### src/rtl/sram32_master_pkg.sv
// Shared encodings for the sram32_master block.
// Holds the request size codes and the 2-bit FSM state type used by the
// controller and its lane-alignment helper.
package sram32_master_pkg;

  localparam logic [1:0] SZ_BYTE = 2'd0;
  localparam logic [1:0] SZ_HALF = 2'd1;
  localparam logic [1:0] SZ_WORD = 2'd2;
  localparam logic [1:0] SZ_RSVD = 2'd3;

  typedef enum logic [1:0] {
    ST_IDLE   = 2'd0,
    ST_ACCESS = 2'd1,
    ST_WAIT   = 2'd2,
    ST_RESP   = 2'd3
  } state_t;

endpackage

### src/rtl/sram32_master_if.sv
// Bundle of the core-side request/response channels and the SRAM port.
//   req_*  : core request (valid/ready), byte address, right-aligned wdata
//   rsp_*  : response (valid/ready), extended read data, error flag
//   sram_* : single-cycle strobes, lane enables, word address, wdata/rdata
// modport master : the controller's view
// modport slave  : the core + SRAM environment's view
interface sram32_master_if #(
  parameter int ADDR_WIDTH = 11
);
  logic                  req_valid;
  logic                  req_ready;
  logic                  req_we;
  logic [1:0]            req_size;
  logic                  req_signed;
  logic [ADDR_WIDTH+1:0] req_addr;
  logic [31:0]           req_wdata;

  logic                  rsp_valid;
  logic                  rsp_ready;
  logic [31:0]           rsp_rdata;
  logic                  rsp_err;

  logic                  sram_rd;
  logic                  sram_we;
  logic [3:0]            sram_byte_en;
  logic [ADDR_WIDTH-1:0] sram_addr;
  logic [31:0]           sram_wdata;
  logic [31:0]           sram_rdata;

  modport master (
    input  req_valid, req_we, req_size, req_signed, req_addr, req_wdata,
    input  rsp_ready, sram_rdata,
    output req_ready, rsp_valid, rsp_rdata, rsp_err,
    output sram_rd, sram_we, sram_byte_en, sram_addr, sram_wdata
  );

  modport slave (
    output req_valid, req_we, req_size, req_signed, req_addr, req_wdata,
    output rsp_ready, sram_rdata,
    input  req_ready, rsp_valid, rsp_rdata, rsp_err,
    input  sram_rd, sram_we, sram_byte_en, sram_addr, sram_wdata
  );
endinterface

### src/rtl/sram32_lane_align.sv
// Combinational lane steering for the 32-bit SRAM port.
//   i_size, i_addr_lo : access size and low byte-address bits
//   i_signed          : sign-extend byte/half read data
//   i_wdata           : right-aligned write data
//   i_rdata           : raw SRAM word
//   o_byte_en         : lane enables
//   o_wdata           : lane-replicated write data
//   o_rdata           : selected lane shifted to bit 0 and extended
//   o_misalign        : access error (only with SRAM32_MASTER_ALIGN_CHK_EN)
// Without SRAM32_MASTER_ALIGN_CHK_EN the reserved size behaves as a word and
// misaligned low address bits are simply ignored.
module sram32_lane_align
  import sram32_master_pkg::*;
(
  input  logic [1:0]  i_size,
  input  logic [1:0]  i_addr_lo,
  input  logic        i_signed,
  input  logic [31:0] i_wdata,
  input  logic [31:0] i_rdata,
  output logic [3:0]  o_byte_en,
  output logic [31:0] o_wdata,
  output logic [31:0] o_rdata,
  output logic        o_misalign
);

  logic [7:0]  w_byte;
  logic [15:0] w_half;

  assign w_byte = i_rdata[{i_addr_lo, 3'b000} +: 8];
  assign w_half = i_addr_lo[1] ? i_rdata[31:16] : i_rdata[15:0];

  always_comb begin
    o_byte_en = 4'b1111;
    o_wdata   = i_wdata;
    o_rdata   = i_rdata;
    case (i_size)
      SZ_BYTE: begin
        o_byte_en = 4'b0001 << i_addr_lo;
        o_wdata   = {4{i_wdata[7:0]}};
        o_rdata   = {{24{i_signed & w_byte[7]}}, w_byte};
      end
      SZ_HALF: begin
        o_byte_en = i_addr_lo[1] ? 4'b1100 : 4'b0011;
        o_wdata   = {2{i_wdata[15:0]}};
        o_rdata   = {{16{i_signed & w_half[15]}}, w_half};
      end
      default: ;  // word (and reserved size treated as word)
    endcase
  end

`ifdef SRAM32_MASTER_ALIGN_CHK_EN
  assign o_misalign = (i_size == SZ_RSVD) ||
                      ((i_size == SZ_HALF) && i_addr_lo[0]) ||
                      ((i_size == SZ_WORD) && (i_addr_lo != 2'b00));
`else
  assign o_misalign = 1'b0;
`endif

endmodule

### src/rtl/sram32_master.sv
// Initiator-side controller for a 32-bit byte-enabled synchronous SRAM.
// One request at a time walks IDLE -> ACCESS -> WAIT -> RESP -> IDLE; every
// output is a register.
//   i_clk   : clock, rising edge
//   i_rst_n : synchronous active-low reset
//   bus     : sram32_master_if.master (request, response and SRAM port)
// Optional macro SRAM32_MASTER_ALIGN_CHK_EN: misaligned / reserved-size
// requests suppress both strobes and respond with rsp_err=1, rsp_rdata=0.
module sram32_master
  import sram32_master_pkg::*;
#(
  parameter int ADDR_WIDTH = 11
) (
  input logic             i_clk,
  input logic             i_rst_n,
  sram32_master_if.master bus
);

  state_t                r_state, w_state;
  logic                  r_req_ready, w_req_ready;
  logic                  r_rsp_valid, w_rsp_valid;
  logic [31:0]           r_rsp_rdata, w_rsp_rdata;
  logic                  r_rsp_err, w_rsp_err;
  logic                  r_sram_rd, w_sram_rd;
  logic                  r_sram_we, w_sram_we;
  logic [3:0]            r_byte_en, w_byte_en;
  logic [ADDR_WIDTH-1:0] r_sram_addr, w_sram_addr;
  logic [31:0]           r_sram_wdata, w_sram_wdata;

  // latched request attributes needed for the response
  logic                  r_we, w_we;
  logic [1:0]            r_size, w_size;
  logic                  r_signed, w_signed;
  logic [1:0]            r_alo, w_alo;
  logic                  r_err, w_err;

  // Single aligner instance: in IDLE it looks at the incoming request to
  // build the SRAM outputs, afterwards at the latched request to extract
  // the read lane.
  logic                  w_idle;
  logic [1:0]            w_la_size, w_la_alo;
  logic                  w_la_signed, w_la_mis;
  logic [3:0]            w_la_be;
  logic [31:0]           w_la_wdata, w_la_rdata;

  assign w_idle      = (r_state == ST_IDLE);
  assign w_la_size   = w_idle ? bus.req_size      : r_size;
  assign w_la_alo    = w_idle ? bus.req_addr[1:0] : r_alo;
  assign w_la_signed = w_idle ? bus.req_signed    : r_signed;

  sram32_lane_align u_align (
    .i_size     (w_la_size),
    .i_addr_lo  (w_la_alo),
    .i_signed   (w_la_signed),
    .i_wdata    (bus.req_wdata),
    .i_rdata    (bus.sram_rdata),
    .o_byte_en  (w_la_be),
    .o_wdata    (w_la_wdata),
    .o_rdata    (w_la_rdata),
    .o_misalign (w_la_mis)
  );

  always_comb begin
    w_state      = r_state;
    w_req_ready  = r_req_ready;
    w_rsp_valid  = r_rsp_valid;
    w_rsp_rdata  = r_rsp_rdata;
    w_rsp_err    = r_rsp_err;
    w_sram_rd    = 1'b0;
    w_sram_we    = 1'b0;
    w_byte_en    = r_byte_en;
    w_sram_addr  = r_sram_addr;
    w_sram_wdata = r_sram_wdata;
    w_we         = r_we;
    w_size       = r_size;
    w_signed     = r_signed;
    w_alo        = r_alo;
    w_err        = r_err;
    case (r_state)
      ST_IDLE: begin
        // req_ready comes up one edge after reset release
        w_req_ready = 1'b1;
        if (bus.req_valid && r_req_ready) begin
          w_we         = bus.req_we;
          w_size       = bus.req_size;
          w_signed     = bus.req_signed;
          w_alo        = bus.req_addr[1:0];
          w_err        = w_la_mis;
          w_byte_en    = w_la_be;
          w_sram_addr  = bus.req_addr[ADDR_WIDTH+1:2];
          w_sram_wdata = w_la_wdata;
          w_sram_rd    = !bus.req_we && !w_la_mis;
          w_sram_we    =  bus.req_we && !w_la_mis;
          w_req_ready  = 1'b0;
          w_state      = ST_ACCESS;
        end
      end
      ST_ACCESS: w_state = ST_WAIT;
      ST_WAIT: begin
        // SRAM read data is valid during this cycle
        w_rsp_valid = 1'b1;
        w_rsp_rdata = (r_we || r_err) ? 32'h0 : w_la_rdata;
        w_rsp_err   = r_err;
        w_state     = ST_RESP;
      end
      ST_RESP: begin
        if (bus.rsp_ready) begin
          w_rsp_valid = 1'b0;
          w_req_ready = 1'b1;
          w_state     = ST_IDLE;
        end
      end
      default: w_state = ST_IDLE;
    endcase
  end

  always_ff @(posedge i_clk) begin
    if (!i_rst_n) begin
      r_state      <= ST_IDLE;
      r_req_ready  <= 1'b0;
      r_rsp_valid  <= 1'b0;
      r_rsp_rdata  <= '0;
      r_rsp_err    <= 1'b0;
      r_sram_rd    <= 1'b0;
      r_sram_we    <= 1'b0;
      r_byte_en    <= '0;
      r_sram_addr  <= '0;
      r_sram_wdata <= '0;
      r_we         <= 1'b0;
      r_size       <= SZ_BYTE;
      r_signed     <= 1'b0;
      r_alo        <= '0;
      r_err        <= 1'b0;
    end else begin
      r_state      <= w_state;
      r_req_ready  <= w_req_ready;
      r_rsp_valid  <= w_rsp_valid;
      r_rsp_rdata  <= w_rsp_rdata;
      r_rsp_err    <= w_rsp_err;
      r_sram_rd    <= w_sram_rd;
      r_sram_we    <= w_sram_we;
      r_byte_en    <= w_byte_en;
      r_sram_addr  <= w_sram_addr;
      r_sram_wdata <= w_sram_wdata;
      r_we         <= w_we;
      r_size       <= w_size;
      r_signed     <= w_signed;
      r_alo        <= w_alo;
      r_err        <= w_err;
    end
  end

  assign bus.req_ready    = r_req_ready;
  assign bus.rsp_valid    = r_rsp_valid;
  assign bus.rsp_rdata    = r_rsp_rdata;
  assign bus.rsp_err      = r_rsp_err;
  assign bus.sram_rd      = r_sram_rd;
  assign bus.sram_we      = r_sram_we;
  assign bus.sram_byte_en = r_byte_en;
  assign bus.sram_addr    = r_sram_addr;
  assign bus.sram_wdata   = r_sram_wdata;

endmodule

### src/flat_wrapper.sv
// flat-port wrapper written by rule: the top's interface ports become plain ports
module sram32_master_flat import sram32_master_pkg::*;
#(
  parameter int ADDR_WIDTH = 11
)
  (i_clk, i_rst_n, bus_req_valid, bus_req_we, bus_req_size, bus_req_signed, bus_req_addr, bus_req_wdata, bus_rsp_ready, bus_sram_rdata, bus_req_ready, bus_rsp_valid, bus_rsp_rdata, bus_rsp_err, bus_sram_rd, bus_sram_we, bus_sram_byte_en, bus_sram_addr, bus_sram_wdata);
  sram32_master_if #(.ADDR_WIDTH(ADDR_WIDTH)) bus_i ();
  input logic i_clk;
  input logic i_rst_n;
  input wire logic [$bits(bus_i.req_valid)-1:0] bus_req_valid;
  input wire logic [$bits(bus_i.req_we)-1:0] bus_req_we;
  input wire logic [$bits(bus_i.req_size)-1:0] bus_req_size;
  input wire logic [$bits(bus_i.req_signed)-1:0] bus_req_signed;
  input wire logic [$bits(bus_i.req_addr)-1:0] bus_req_addr;
  input wire logic [$bits(bus_i.req_wdata)-1:0] bus_req_wdata;
  input wire logic [$bits(bus_i.rsp_ready)-1:0] bus_rsp_ready;
  input wire logic [$bits(bus_i.sram_rdata)-1:0] bus_sram_rdata;
  output wire logic [$bits(bus_i.req_ready)-1:0] bus_req_ready;
  output wire logic [$bits(bus_i.rsp_valid)-1:0] bus_rsp_valid;
  output wire logic [$bits(bus_i.rsp_rdata)-1:0] bus_rsp_rdata;
  output wire logic [$bits(bus_i.rsp_err)-1:0] bus_rsp_err;
  output wire logic [$bits(bus_i.sram_rd)-1:0] bus_sram_rd;
  output wire logic [$bits(bus_i.sram_we)-1:0] bus_sram_we;
  output wire logic [$bits(bus_i.sram_byte_en)-1:0] bus_sram_byte_en;
  output wire logic [$bits(bus_i.sram_addr)-1:0] bus_sram_addr;
  output wire logic [$bits(bus_i.sram_wdata)-1:0] bus_sram_wdata;
  assign bus_i.req_valid = bus_req_valid;
  assign bus_i.req_we = bus_req_we;
  assign bus_i.req_size = bus_req_size;
  assign bus_i.req_signed = bus_req_signed;
  assign bus_i.req_addr = bus_req_addr;
  assign bus_i.req_wdata = bus_req_wdata;
  assign bus_i.rsp_ready = bus_rsp_ready;
  assign bus_i.sram_rdata = bus_sram_rdata;
  assign bus_req_ready = bus_i.req_ready;
  assign bus_rsp_valid = bus_i.rsp_valid;
  assign bus_rsp_rdata = bus_i.rsp_rdata;
  assign bus_rsp_err = bus_i.rsp_err;
  assign bus_sram_rd = bus_i.sram_rd;
  assign bus_sram_we = bus_i.sram_we;
  assign bus_sram_byte_en = bus_i.sram_byte_en;
  assign bus_sram_addr = bus_i.sram_addr;
  assign bus_sram_wdata = bus_i.sram_wdata;
  sram32_master #(.ADDR_WIDTH(ADDR_WIDTH)) u_core (.i_clk(i_clk), .i_rst_n(i_rst_n), .bus(bus_i));
endmodule
### config.mk
export PLATFORM = ihp-sg13g2
export DESIGN_NAME = sram32_master_flat
export DESIGN_NICKNAME = d
export VERILOG_FILES = /design/src/rtl/sram32_master_pkg.sv /design/src/rtl/sram32_master_if.sv /design/src/rtl/sram32_lane_align.sv /design/src/rtl/sram32_master.sv /design/src/flat_wrapper.sv
export SDC_FILE = /design/constraint.sdc
export NUM_CORES = 1
export LEC_CHECK = 0
export BUFFER_PORTS_ARGS = -buffer_cell sg13g2_buf_2
export CAP_MARGIN = 20
export CORE_MARGIN = 20
export CORE_UTILIZATION = 54
export CTS_BUF_LIST = sg13g2_buf_4 sg13g2_buf_8
export CTS_CLUSTER_SIZE = 7
export DETAILED_ROUTE_END_ITERATION = 8
export GPL_ROUTABILITY_DRIVEN = 1
export PLACE_DENSITY = 0.88
export SYNTH_ARGS = -nofsm -noshare
export SYNTH_HDL_FRONTEND = slang
export SYNTH_SLANG_ARGS = --single-unit
### constraint.sdc
create_clock -name i_clk -period 1.73 [get_ports i_clk]
set_clock_uncertainty 0.2 [all_clocks]
set_input_delay 0.346 -clock i_clk [delete_from_list [all_inputs] [get_ports i_clk]]
set_output_delay 0.346 -clock i_clk [all_outputs]
set_load 0.02 [all_outputs]
[Yosys cells after proc, flatten, opt, wreduce, memory -nomap -nowiden]
Cells that the tools add are included.
Word-level totals
  bits of input ports: 85
  word-level logic and storage cells: 51
  output and inout bits: 84
  flip-flop bits (word level): 91
Cells by class
  shift-type cells: 2
  reduce and logical (&&, ||, !) cells: 11
  equality and inequality tests: 6
  bitwise operators: 2
  mux-type cells: 17
Operators with widths (number)
  32-bit one-hot mux with 2 select lines: 2
  32-bit two-way mux: 1
  32-bit by 6-bit variable part select with 8-bit output: 1
  16-bit two-way mux: 1
  2-bit two-way mux: 4
  2-bit one-hot mux with 4 select lines: 1
  4-bit one-hot mux with 2 select lines: 1
  2-bit AND reduction: 4
  2-bit by 1-bit equality test with 1-bit output (second input constant): 2
  2-bit equality test (second input constant): 2
  2-bit zero test: 2
  1-bit two-way mux: 4
  4-bit two-way mux: 1
  2-bit != test (second input constant): 2
  1-bit one-hot mux with 2 select lines: 2
  2-bit nonzero test: 2
  1-bit by 2-bit << shifter with 4-bit output (first input constant): 1
  3-bit AND reduction: 1
  1-bit bitwise AND: 2
  1-bit logical AND: 1
  1-bit zero test: 1

[Longest topological paths before layout]
Gate-level depths: netlist (run 1).
  depth in word-level cells: 6
  mapped depth: 10
  gate-level depth less buffers: 5

[Cells and area by module]
Synthesis (run 1) repeated with hierarchy kept, for this count alone.
Second synthesis, totals
  cells, all modules: 602
  area, all modules: 9829.9 um2
By module, submodules not included
  sram32_master: times used 1, cells each 409, area each 7923.5 um2, seq. area each 4556.0 um2
  sram32_lane_align: times used 1, cells each 193, area each 1906.4 um2, seq. area each 0.0 um2

[Worst setup path after synthesis (run 1)]
No wires, ideal clock.
  path type: flip-flop to flip-flop
  start point: register u_core.r_state[0]
  end point: register u_core.r_rsp_rdata[20], in the netlist u_core.bus.rsp_rdata[20]
  cell stages (with the launch flop): 9
  data required time: 1.407 ns
  library setup time: 0.123 ns
  clock period less this slack: 1.595 ns
  path slack: 0.135 ns
  arrival time: 1.272 ns
  buffers on the path: 3
  cells stage by stage: dfrbpq_1 -> buf_16 -> nor2_2 -> mux2_2 -> mux4_1 -> a221oi_1 -> buf_4 -> buf_16 -> a21oi_2
Between the ends
  longest elaborated chain between the ends: 6
  elaborated cells on any way between the ends: 13
  those cells by class: eq/ne (2); shift (1); mux (6); bitwise (2); reduce/logical (2)
RTL lines
  from (decl): line sram32_master.sv:19  | state_t r_state, w_state;
  from (signal assigned): line sram32_master.sv:135  | r_state <= w_state;
  2-bit zero test: line sram32_master.sv:46  | assign w_idle = (r_state == ST_IDLE);
  2-bit two-way mux: line sram32_master.sv:48  | assign w_la_alo = w_idle ? bus.req_addr[1:0] : r_alo;
  32-bit by 6-bit variable part select with 8-bit output / 16-bit two-way mux (equally long branches): line sram32_lane_align.sv:29, sram32_lane_align.sv:30
  1-bit bitwise AND (on tied branches): line sram32_lane_align.sv:40, sram32_lane_align.sv:45
  32-bit one-hot mux with 2 select lines: line sram32_lane_align.sv:36  | case (i_size)
  32-bit two-way mux: line sram32_master.sv:102  | w_rsp_rdata = (r_we || r_err) ? 32'h0 : w_la_rdata;
  to (signal assigned): line sram32_master.sv:138  | r_rsp_rdata <= w_rsp_rdata;
  to (decl): line sram32_master.sv:22  | logic [31:0] r_rsp_rdata, w_rsp_rdata;
Parallel ways exist; a longest one is shown, timed or not.
A chain may end at the register's enable or synchronous reset.

[Final worst setup path (run 1)]
  start point: input bus_req_size[0]
  end point: register u_core.r_sram_wdata[25], in the netlist u_core.bus.sram_wdata[25]
Between the ends
  longest elaborated chain between the ends: 3
  elaborated cells on any way between the ends: 4
  those cells by class: eq/ne (1); mux (2); reduce/logical (1)
RTL lines
  from (decl): line flat_wrapper.sv:12  | input wire logic [$bits(bus_i.req_size)-1:0] bus_req_size;
  2-bit two-way mux *: line sram32_master.sv:47  | assign w_la_size = w_idle ? bus.req_size : r_size;
  2-bit by 1-bit equality test with 1-bit output / 2-bit zero test (equally long branches): line sram32_lane_align.sv:36
  32-bit one-hot mux with 2 select lines *: line sram32_lane_align.sv:36
  to (signal assigned): line sram32_master.sv:144  | r_sram_wdata <= w_sram_wdata;
  to (decl): line sram32_master.sv:28  | logic [31:0] r_sram_wdata, w_sram_wdata;
Mark *: on every way between the ends. The rest lies on a longest branch, timed or not.

==> results of run 1 <==
[per-stage QoR]
step	std cells	power [mW]	instance area (µm²)	utilization	hold WS, ns
after CTS	846	5.34	11800	0.741	0.0000824
final	854	5.35	11900	0.748	0.0218
after detailed placement	804	4.09	11100	0.694	0.0910
after global routing	854	5.54	11900	0.748	0.00146
after global placement	804	4.05	11100	0.694	0.0843
after floorplan	623	3.75	9510	-	0.0773
[worst max-delay path, cell delays in order]
cell and delay [ns]:
dlygate4sd3_1 0.37, buf_2 0.09, nor4_2 0.10, a21o_1 0.13
buf_1 0.13, buf_2 0.16, a22oi_1 0.09, and3_1 0.11
nor3_1 0.11
[worst max-delay path by stage]
stage                                 to  slack, ns         startpoint  depth (start not counted)
2_1_floorplan   u_core.bus.rsp_rdata[20]       0.13  u_core.r_state[0]                          8
3_3_place_gp    u_core.bus.rsp_rdata[30]        0.1    bus_req_addr[0]                          7
3_5_place_dp    u_core.bus.rsp_rdata[30]       0.02    bus_req_addr[0]                          7
4_1_cts         u_core.bus.rsp_rdata[30]       0.02  u_core.r_state[1]                          8
5_1_grt         u_core.bus.rsp_rdata[30]     0.0003  u_core.r_state[1]                          8
6_report       u_core.bus.sram_wdata[25]       0.06    bus_req_size[0]                          9
[kinds of logic (layout without fill, tap and decap cells)]
family / after synthesis / after routing / share of synthesized area
AO/OA/AOI/OAI: 144 / 144 / 0.168
flip-flops: 91 / 91 / 0.503
other: 2 / 92 / 0.00164
multiplexers: 32 / 32 / 0.0680
buffers and inverters: 56 / 287 / 0.0606
AND/OR/NAND/NOR: 208 / 208 / 0.199
[routing by layer]
metal   GRT usage  up-vias  wire [µm]
Metal5          0        -         31
Metal4    0.00275        2       1370
Metal3      0.154      213       9260
Metal2      0.291     2293      12400
Metal1          -     2475          -
[layout make-up]
class	instances	area share
sequential	91	0.374
timing repair buffer	260	0.208
clock buffer	17	0.0329
tie	92	0.0560
multi-input combinational	384	0.324
clock inverter	5	0.00228
inverter	5	0.00228
[registers in the layout, summed over array words and instances (netlist names)]
register / count
u_core.bus.req_ready: 1
u_core.bus.rsp_rdata: 32
u_core.bus.rsp_valid: 1
u_core.bus.sram_addr: 11
u_core.bus.sram_byte_en: 4
u_core.bus.sram_rd: 1
u_core.bus.sram_wdata: 32
u_core.bus.sram_we: 1
u_core.r_alo: 2
u_core.r_signed: 1
u_core.r_size: 2
u_core.r_state: 2
u_core.r_we: 1
[synth_stat cells]
library cell and instances:
or3_1 1, nor2_2 1, nand2_2 1, buf_16 2, mux2_1 30, tielo 1
a21oi_2 11, nor3_1 19, nand3b_1 2, buf_2 9, tiehi 1, buf_4 2
nor2b_1 3, and3_1 24, nor2_1 47, mux4_1 1, nor4_1 2, inv_1 5
nand2_1 81, nand3_1 2, a21oi_1 53, and2_1 20, a221oi_1 12, mux2_2 1
dfrbpq_1 91, a21o_1 3, o21ai_1 42, nand2b_1 3, buf_1 36, a22oi_1 23
buf_8 2, or2_1 2
[power breakdown]
part	internal, mW	switching, mW
Combinational	0.434	0.573
Sequential	3.06	0.0591
Clock	0.705	0.526
[cell usage in the layout, fill, tap and decap left out, types with 3 or more instances in the layout]
cell,netlist,final
nor2_1,47,47
mux2_1,30,30
dlygate4sd3_1,0,23
and2_1,20,20
nand2b_1,3,3
dfrbpq_1,91,90
a21oi_1,53,53
tiehi,1,91
inv_1,5,10
buf_8,2,19
nand2_1,81,81
nor3_1,19,19
buf_2,9,177
o21ai_1,42,42
buf_4,2,3
a21o_1,3,3
buf_1,36,55
a221oi_1,12,12
and3_1,24,24
a21oi_2,11,11
a22oi_1,23,23
[what timing repair did]
| item | CTS | global route |
|---|---|---|
| setup buffers | 0 | 5 |
| setup endpoints to repair | 0 | 14 |
| resized for setup | 0 | 7 |
| hold buffers | 20 | 3 |
| hold endpoints to repair | 21 | 3 |
==> metrics.txt, run 1 <==
Antenna Cells=0; row cnt=33; # fillers=between 700 and 800; Worst Tran Pin Value=0.331 ns; Worst EP required=about 1.7 ns; Routed wire per std cell=27.0 µm; vias=~5,000; Post-Syn Area=slightly below 9000 µm²; Storage cell area=~4500 µm²; max-fanout violation count=1; top cell type's share of synthesized area=0.503; max-cap violations=0; DRC viols=0; die area=28,200 µm²; Mapped Cells=533; Initial DRC Count=339; maximum number of pins on one net before global-route repair=17; Worst setup SP type=input pin; Layout area overhead=34.5%; CTS root buffer=buf_4; CP Max Fanout=8; Critical Path Sink Type=register; average size of a mapped cell=between 15 and 20 µm²; Worst slew margin=0.868; Yosys warning total=1; RR Endpoint=u_core.bus.rsp_rdata[30]; final wirelength=23.0 mm; maximum clock rate=598 MHz; DP Wirelength=~19 mm; DP Worst Slack=roughly 0.024 ns; Final min period=1.67 ns; Lkg Pwr=331 nW; Die Span Y=approximately 170 µm; Crit Path Category=in2reg; vias in the first global route=just under 5,000; first-pass GRT wire length=34.4 mm; max-slew violation count=0; I/O Buffers=167; failing checks=max-fanout violations; PD cells=around 450 nW/µm²; All-Layer GR Usage=0.108; VDD IR-drop max=8130 µV; Initial DRT Pass Iterations=5; ranking of synthesized cells by area=dfrbpq_1 50%, nand2_1 6.6%, mux2_1 6.1%; Min-Delay Endpoint=u_core.bus.rsp_rdata[16]; tap cell count=0; R2R cell count=8; core area=15,900 µm²; Max H-tree Level=4; Hold Crit Depth=3; Hold Vio Cnt, Final=0; fin worst setup slack=0.0586 ns; Tcrit/Tclk final=0.966; Initial Util=0.556; grt total ovfl=0; initial antenna violation count=0; worst reg2reg path startpoint=u_core.r_state[1]; Clock Pin Slew Worst Setup and Hold Paths=0.03 ns; layout cell share with drive strength beyond 1=0.253; Distinct cells, synth=32; routability congestion estimate=0.567; CTS tree=done; CTS Sinks=91; Die X=roughly 170 µm; reg-to-reg slack, setup=0.07 ns; sequential-to-total area share from yosys stat=0.503; Clock Path Buffers=2; number of buffers created by CTS=17; CP Data Arrival Time=1.66 ns; hold path startpoint=bus_sram_rdata[16]; Nets=936; Seq cells post-synth=91; I/O pins=169; total negative slack=0 ns; Routed Antenna Nets=0; Finish-stage setup viols=0; biggest area consumer among synthesized cells=dfrbpq_1; DR vias/cell=5.83; clock latency at the later pin of the worst-skew pair=0.33 ns; Hold Path Class=in2reg; outcome=finished, violations left; Multi-input gate area=3860 µm²; RSZ-0062 raised after global routing=false
Power figures use the tool's default switching activity.
==> run 2: changes to the inputs <==
- CORE_MARGIN: 20 -> 22
==> run 2 against run 1 <==
Against the previous run:
- the flow still finishes with violations (max-fanout violations)
- setup slack worse by 0.018 ns
- utilization is 0.83 points higher
- critical path depth did not move
- die area up 4.8%
- via count is 0.22% lower
- total power is 0.33% higher
- worst hold slack worse by 0.0031 ns
- count of clock-buffer cells in the layout did not move
- flip-flop and latch count is the same
- critical endpoint is now u_core.bus.sram_wdata[27]
- highest routed layer unchanged
==> metrics.txt, run 2 (synthesized netlist as in run 1, its figures left out) <==
DRC viols=0 (unchanged); Clock Pin Slew Worst Setup and Hold Paths=0.04 ns (was 0.03 ns); Initial DRT Pass Iterations=4 (was 5); Routed Antenna Nets=0 (unchanged); Clock Path Buffers=2 (unchanged); worst path bufs/invs=4 (unchanged); Finish-stage setup viols=0 (unchanged); Critical Path Sink Type=register (unchanged); failing checks=max-fanout violations (unchanged); Layout area overhead=36.0% (was 34.5%); max-slew violation count=0 (unchanged); layout cell share with drive strength beyond 1=0.244 (was 0.253); vias=4,972 (was 4,983); max-cap violations=0 (unchanged); worst reg2reg path startpoint=u_core.r_state[1] (unchanged); Max stage delay cell, worst path=dlygate4sd3_1 (unchanged); Final min period=1.69 ns (was 1.67 ns); grt total ovfl=0 (unchanged); Lkg Pwr=334 nW (was 331 nW); Worst slew margin=0.851 (was 0.868); Die Span Y=172 µm (was 168 µm); DP Wirelength=18.9 mm (was 18.6 mm); PD cells=446 nW/µm² (was 449 nW/µm²); DP Area=11,100 µm² (about the same); Nets=946 (was 936); Worst setup SP type=input pin (unchanged); Tcrit/Tclk final=0.976 (was 0.966); Antenna Cells=0 (unchanged); max-fanout violation count=1 (unchanged); CP most frequent cell=buf_2 (unchanged); CP peak stage delay=0.36 ns (was 0.37 ns); Max H-tree Level=4 (unchanged); clock latency at the later pin of the worst-skew pair=0.34 ns (was 0.33 ns); Initial Util=0.556 (unchanged); Final Instance Area=12,000 µm² (was 11,900 µm²); hold path startpoint=bus_sram_rdata[27] (was bus_sram_rdata[16]); worst path cell trace=dlygate4sd3_1 -> buf_2 -> nor4_1 -> a21o_1 -> buf_1 -> buf_2 -> a22oi_1 -> and3_1 -> nor3_1 (was dlygate4sd3_1 -> buf_2 -> nor4_2 -> a21o_1 -> buf_1 -> buf_2 -> a22oi_1 -> and3_1 -> nor3_1); tap cell count=0 (unchanged); CP Data Arrival Time=1.69 ns (was 1.66 ns); CTS Sinks=91 (unchanged); Hold Path Class=in2reg (unchanged); reg-to-reg slack, setup=0.07 ns (about the same); crit path from=bus_req_size[0] (unchanged); commonest non-fill, non-tap cell in the layout=buf_2 (unchanged); Hold Vio Cnt, Final=0 (unchanged); core area=15,900 µm² (unchanged); commonest non-fill, non-tap cells in the layout=173 x buf_2, 91 x dfrbpq_1, 91 x tiehi (was 177 x buf_2, 91 x tiehi, 90 x dfrbpq_1); Worst Tran Pin Value=0.375 ns (was 0.331 ns); Worst setup endpoint=u_core.bus.sram_wdata[27] (was u_core.bus.sram_wdata[25]); number of buffers created by CTS=17 (unchanged); CTS root buffer=buf_4 (unchanged); initial antenna violation count=0 (unchanged); Initial DRC Count=392 (was 339); Top delay family on crit path=buffers and inverters (unchanged); Die X=172 µm (was 168 µm); Hold Crit Depth=3 (unchanged); WP depth=9 (unchanged); first-pass GRT wire length=34.4 mm (about the same); vias in the first global route=4,849 (was 4,855); Non-Filler Instances=864 (was 854); R2R cell count=8 (unchanged); RR Endpoint=u_core.bus.rsp_rdata[30] (unchanged); post-placement cell count=808 (was 804); # fillers=659 (was 711); maximum clock rate=592 MHz (was 598 MHz); Routed wire per std cell=27.4 µm (was 27.0 µm); row cnt=33 (unchanged); final wirelength=23.7 mm (was 23.0 mm); DR vias/cell=5.75 (was 5.83); VDD IR-drop max=4980 µV (was 8130 µV); CTS tree=done (unchanged); Crit Path Category=in2reg (unchanged); Worst EP required=1.73 ns (was 1.72 ns); I/O pins=169 (unchanged); CP Max Fanout=8 (unchanged); All-Layer GR Usage=0.105 (was 0.108); routability congestion estimate=0.545 (was 0.567); hold_ws=0.0187 ns (was 0.0218 ns); I/O Buffers=167 (unchanged); maximum number of pins on one net before global-route repair=17 (unchanged); DP Worst Slack=0.0538 ns (was 0.0237 ns); die area=29,600 µm² (was 28,200 µm²); outcome=finished, violations left (unchanged); fin worst setup slack=0.0407 ns (was 0.0586 ns)
run 2: changes by cell type in the layout (fill, tap and decap cells not counted):
cell           previous run  this run
dfrbpq_2                  1         0
buf_8                    19        20
dlygate4sd3_1            23        30
nor4_1                    1         2
buf_2                   177       173
nor4_2                    1         0
dfrbpq_1                 90        91
buf_1                    55        61
run 2: metrics by stage:
stage / util / total power, mW / setup TNS, ns
after floorplan: - / 3.75 / 0
after global placement: 0.697 / 4.05 / 0
after detailed placement: 0.697 / 4.09 / 0
after CTS: 0.746 / 5.36 / 0
after global routing: 0.756 / 5.55 / -0.0292
final: 0.756 / 5.37 / 0
run 2: where the power goes:
part	total [mW]	switching (mW)	internal (mW)
Clock	1.24	0.532	0.706
Combinational	1.02	0.573	0.444
Sequential	3.12	0.0600	3.06
Total	5.37	1.17	4.21
run 2: per-layer routing:
metal	vias to the layer above	GRT usage	wire length, µm
Metal2	2261	0.282	12500
Metal1	2492	-	-
Metal3	217	0.152	9730
Metal5	-	0	8
Metal4	2	0.00377	1420
run 2: worst register-to-register path: cells and delay by family (launching register included):
kind,cells,stage delay (ns)
buffers and inverters,3,0.36
muxes,2,0.34
AOI/OAI and AO/OA,2,0.31
DFF,1,0.22
and+or+nand+nor,1,0.12
run 2: how the worst min path moves through the flow:
| stage | endpoint | slack (ns) |
|---|---|---|
| 2_1_floorplan | u_core.r_signed | 0.08 |
| 3_3_place_gp | u_core.bus.sram_addr[3] | 0.08 |
| 3_5_place_dp | u_core.bus.sram_byte_en[1] | 0.09 |
| 4_1_cts | u_core.bus.rsp_rdata[25] | 0.00002 |
| 5_1_grt | u_core.bus.rsp_rdata[27] | 0.001 |
| 6_report | u_core.bus.rsp_rdata[27] | 0.02 |
run 2: timing repair:
item	4_1_cts	5_1_grt
hold endpoints to repair	24	8
endpoints found under the setup margin	0	15
setup buffers	0	4
gates resized for setup	0	2
hold buffers	22	8
run 2: cell type report:
type                    count  area [µm²]  area share
repair buffers            270        2630       0.218
flip-flops and latches     91        4460       0.370
clock buffers              17         392      0.0325
multi-input cells         384        3850       0.320
clock inverters             5        27.2     0.00226
inverters                   5        27.2     0.00226
tie cells                  92         668      0.0554
==> run 3: changes to the inputs <==
==> constraint.sdc (replaced) <==
create_clock -name i_clk -period 1.73 [get_ports i_clk]
set_clock_uncertainty 0.2 [all_clocks]
set_input_delay 0.173 -clock i_clk [delete_from_list [all_inputs] [get_ports i_clk]]
set_output_delay 0.173 -clock i_clk [all_outputs]
set_load 0.02 [all_outputs]
==> run 3 against run 2 <==
Against the previous run:
- the flow still finishes with violations (max-fanout violations)
- worst hold slack better by 0.0065 ns
- combinational power is 11% higher
- global-route usage up 2.4 points
- sequential power about the same
- setup slack improved by 0.021 ns
- first-iteration DRC count rose by 6.6%
- utilization is 5.3 points higher
==> metrics.txt, run 3 (synthesized netlist as in run 1, its figures left out) <==
CTS tree=done (unchanged); maximum clock rate=599 MHz (was 592 MHz); row cnt=33 (unchanged); worst reg2reg path startpoint=u_core.r_state[0] (was u_core.r_state[1]); Worst setup SP type=register (was input pin); DP Worst Slack=0.0362 ns (was 0.0538 ns); Routed Antenna Nets=0 (unchanged); All-Layer GR Usage=0.129 (was 0.105); vias=5,762 (was 4,972); DRC viols=0 (unchanged); Initial DRT Pass Iterations=5 (was 4); Tcrit/Tclk final=0.964 (was 0.976); first-pass GRT wire length=41.5 mm (was 34.4 mm); commonest non-fill, non-tap cells in the layout=177 x buf_2, 91 x dfrbpq_1, 91 x tiehi (was 173 x buf_2, 91 x dfrbpq_1, 91 x tiehi); Nets=996 (was 946); failing checks=max-fanout violations (unchanged); R2R cell count=7 (was 8); Clock Pin Slew Worst Setup and Hold Paths=0.04 ns (about the same); initial antenna violation count=0 (unchanged); routability congestion estimate=0.544 (was 0.545); Hold Vio Cnt, Final=0 (unchanged); vias in the first global route=5,463 (was 4,849); Max H-tree Level=4 (unchanged); Layout area overhead=45.5% (was 36.0%); max-slew violation count=0 (unchanged); CP Data Arrival Time=1.68 ns (was 1.69 ns); Clock Path Buffers=2 (unchanged); VDD IR-drop max=7180 µV (was 4980 µV); maximum number of pins on one net before global-route repair=17 (unchanged); core area=15,900 µm² (unchanged); Final Instance Area=12,900 µm² (was 12,000 µm²); fin worst setup slack=0.0615 ns (was 0.0407 ns); reg-to-reg slack, setup=0.06 ns (was 0.07 ns); Final min period=1.67 ns (was 1.69 ns); die area=29,600 µm² (unchanged); Initial Util=0.556 (unchanged); CP Max Fanout=8 (unchanged); DP Area=11,000 µm² (was 11,100 µm²); PD cells=429 nW/µm² (was 446 nW/µm²); DR vias/cell=6.30 (was 5.75); Die Span Y=172 µm (unchanged); Worst slew margin=0.843 (was 0.851); Hold Path Class=in2reg (unchanged); grt total ovfl=0 (unchanged); final wirelength=28.8 mm (was 23.7 mm); CTS Sinks=91 (unchanged); Worst Tran Pin Value=0.394 ns (was 0.375 ns); CTS root buffer=buf_4 (unchanged); I/O Buffers=167 (unchanged); Min-Delay Endpoint=u_core.bus.sram_wdata[8] (was u_core.bus.rsp_rdata[27]); Finish-stage setup viols=0 (unchanged); commonest non-fill, non-tap cell in the layout=buf_2 (unchanged); clock latency at the later pin of the worst-skew pair=0.34 ns (about the same); Lkg Pwr=303 nW (was 334 nW); Initial DRC Count=418 (was 392); Hold Crit Depth=4 (was 3); Crit Path Category=reg2reg (was in2reg); hold path startpoint=i_rst_n (was bus_sram_rdata[27]); Routed wire per std cell=31.5 µm (was 27.4 µm); max-cap violations=0 (unchanged); I/O pins=169 (unchanged); Worst EP required=1.74 ns (was 1.73 ns); Die X=172 µm (unchanged); layout cell share with drive strength beyond 1=0.237 (was 0.244); RR Endpoint=u_core.bus.rsp_rdata[14] (was u_core.bus.rsp_rdata[30]); tap cell count=0 (unchanged); number of buffers created by CTS=17 (unchanged); Antenna Cells=0 (unchanged); max-fanout violation count=1 (unchanged); outcome=finished, violations left (unchanged); DP Wirelength=18.7 mm (was 18.9 mm); Critical Path Sink Type=register (unchanged)
run 3: cell types whose count changed in the layout (fill, tap and decap cells not counted), sizes merged:
cell	before	now
buf	257	254
dlygate4sd3	30	83
run 3: worst max-delay path by stage:
| stage | from | cells after the start | end | slack, ns |
|---|---|---|---|---|
| 5_1_grt | u_core.r_state[0] | 7 | u_core.bus.rsp_rdata[0] | -0.01 |
| 6_report | u_core.r_state[0] | 7 | u_core.bus.rsp_rdata[14] | 0.06 |
| 3_3_place_gp | u_core.r_state[1] | 6 | u_core.bus.rsp_rdata[18] | 0.12 |
| 4_1_cts | u_core.r_state[1] | 7 | u_core.bus.rsp_rdata[4] | 0.03 |
| 3_5_place_dp | u_core.r_state[1] | 7 | u_core.bus.rsp_rdata[4] | 0.04 |
| 2_1_floorplan | u_core.r_state[0] | 8 | u_core.bus.rsp_rdata[20] | 0.13 |
run 3: where the power goes:
part / switching [mW] / internal [mW] / total [mW]
registers: 0.0697 / 3.06 / 3.13
clock network: 0.564 / 0.706 / 1.27
logic: 0.622 / 0.508 / 1.13
total: 1.26 / 4.27 / 5.53
run 3: per-layer routing:
metal / up-vias / share of wire / wire length (µm) / track usage
Metal4: 4 / 0.12 / 3600 / 0.0203
Metal2: 2703 / 0.50 / 14400 / 0.351
Metal1: 2586 / - / - / -
Metal3: 469 / 0.38 / 10800 / 0.170
Metal5: - / 0.00073 / 21 / 0
run 3: cell type report:
cell class / instances / area (µm²)
multi-input cells: 384 / 3870
repair buffers: 320 / 3440
flip-flops and latches: 91 / 4460
clock inverters: 5 / 27.2
tie cells: 92 / 668
clock buffers: 17 / 392
fillers: 582 / 3040
inverters: 5 / 27.2
run 3: stage by stage:
step | instances | power (mW) | util | hold WS [ns] | TNS (ns)
after floorplan | 623 | 3.75 | - | 0.0317 | 0
after detailed placement | 801 | 4.07 | 0.691 | 0.0867 | 0
after global placement | 801 | 4.03 | 0.691 | 0.0839 | 0
after CTS | 906 | 5.43 | 0.803 | 0.00154 | 0
after global routing | 914 | 5.70 | 0.809 | 0.0175 | -0.0315
final | 914 | 5.53 | 0.809 | 0.0252 | 0
run 3: critical path, cell delays in order (launching register included):
cell      delay, ns
dfrbpq_1       0.23
or2_1          0.18
mux2_1         0.23
buf_1          0.15
nand2_1        0.13
buf_2          0.16
a221oi_1       0.17
a21oi_1        0.10
run 3: timing repair:
item | 4_1_cts | 5_1_grt
hold endpoints to repair | 86 | 0
resized for setup | 0 | 11
hold buffers | 83 | 0
setup endpoints to repair | 0 | 40
setup buffers | 0 | 8
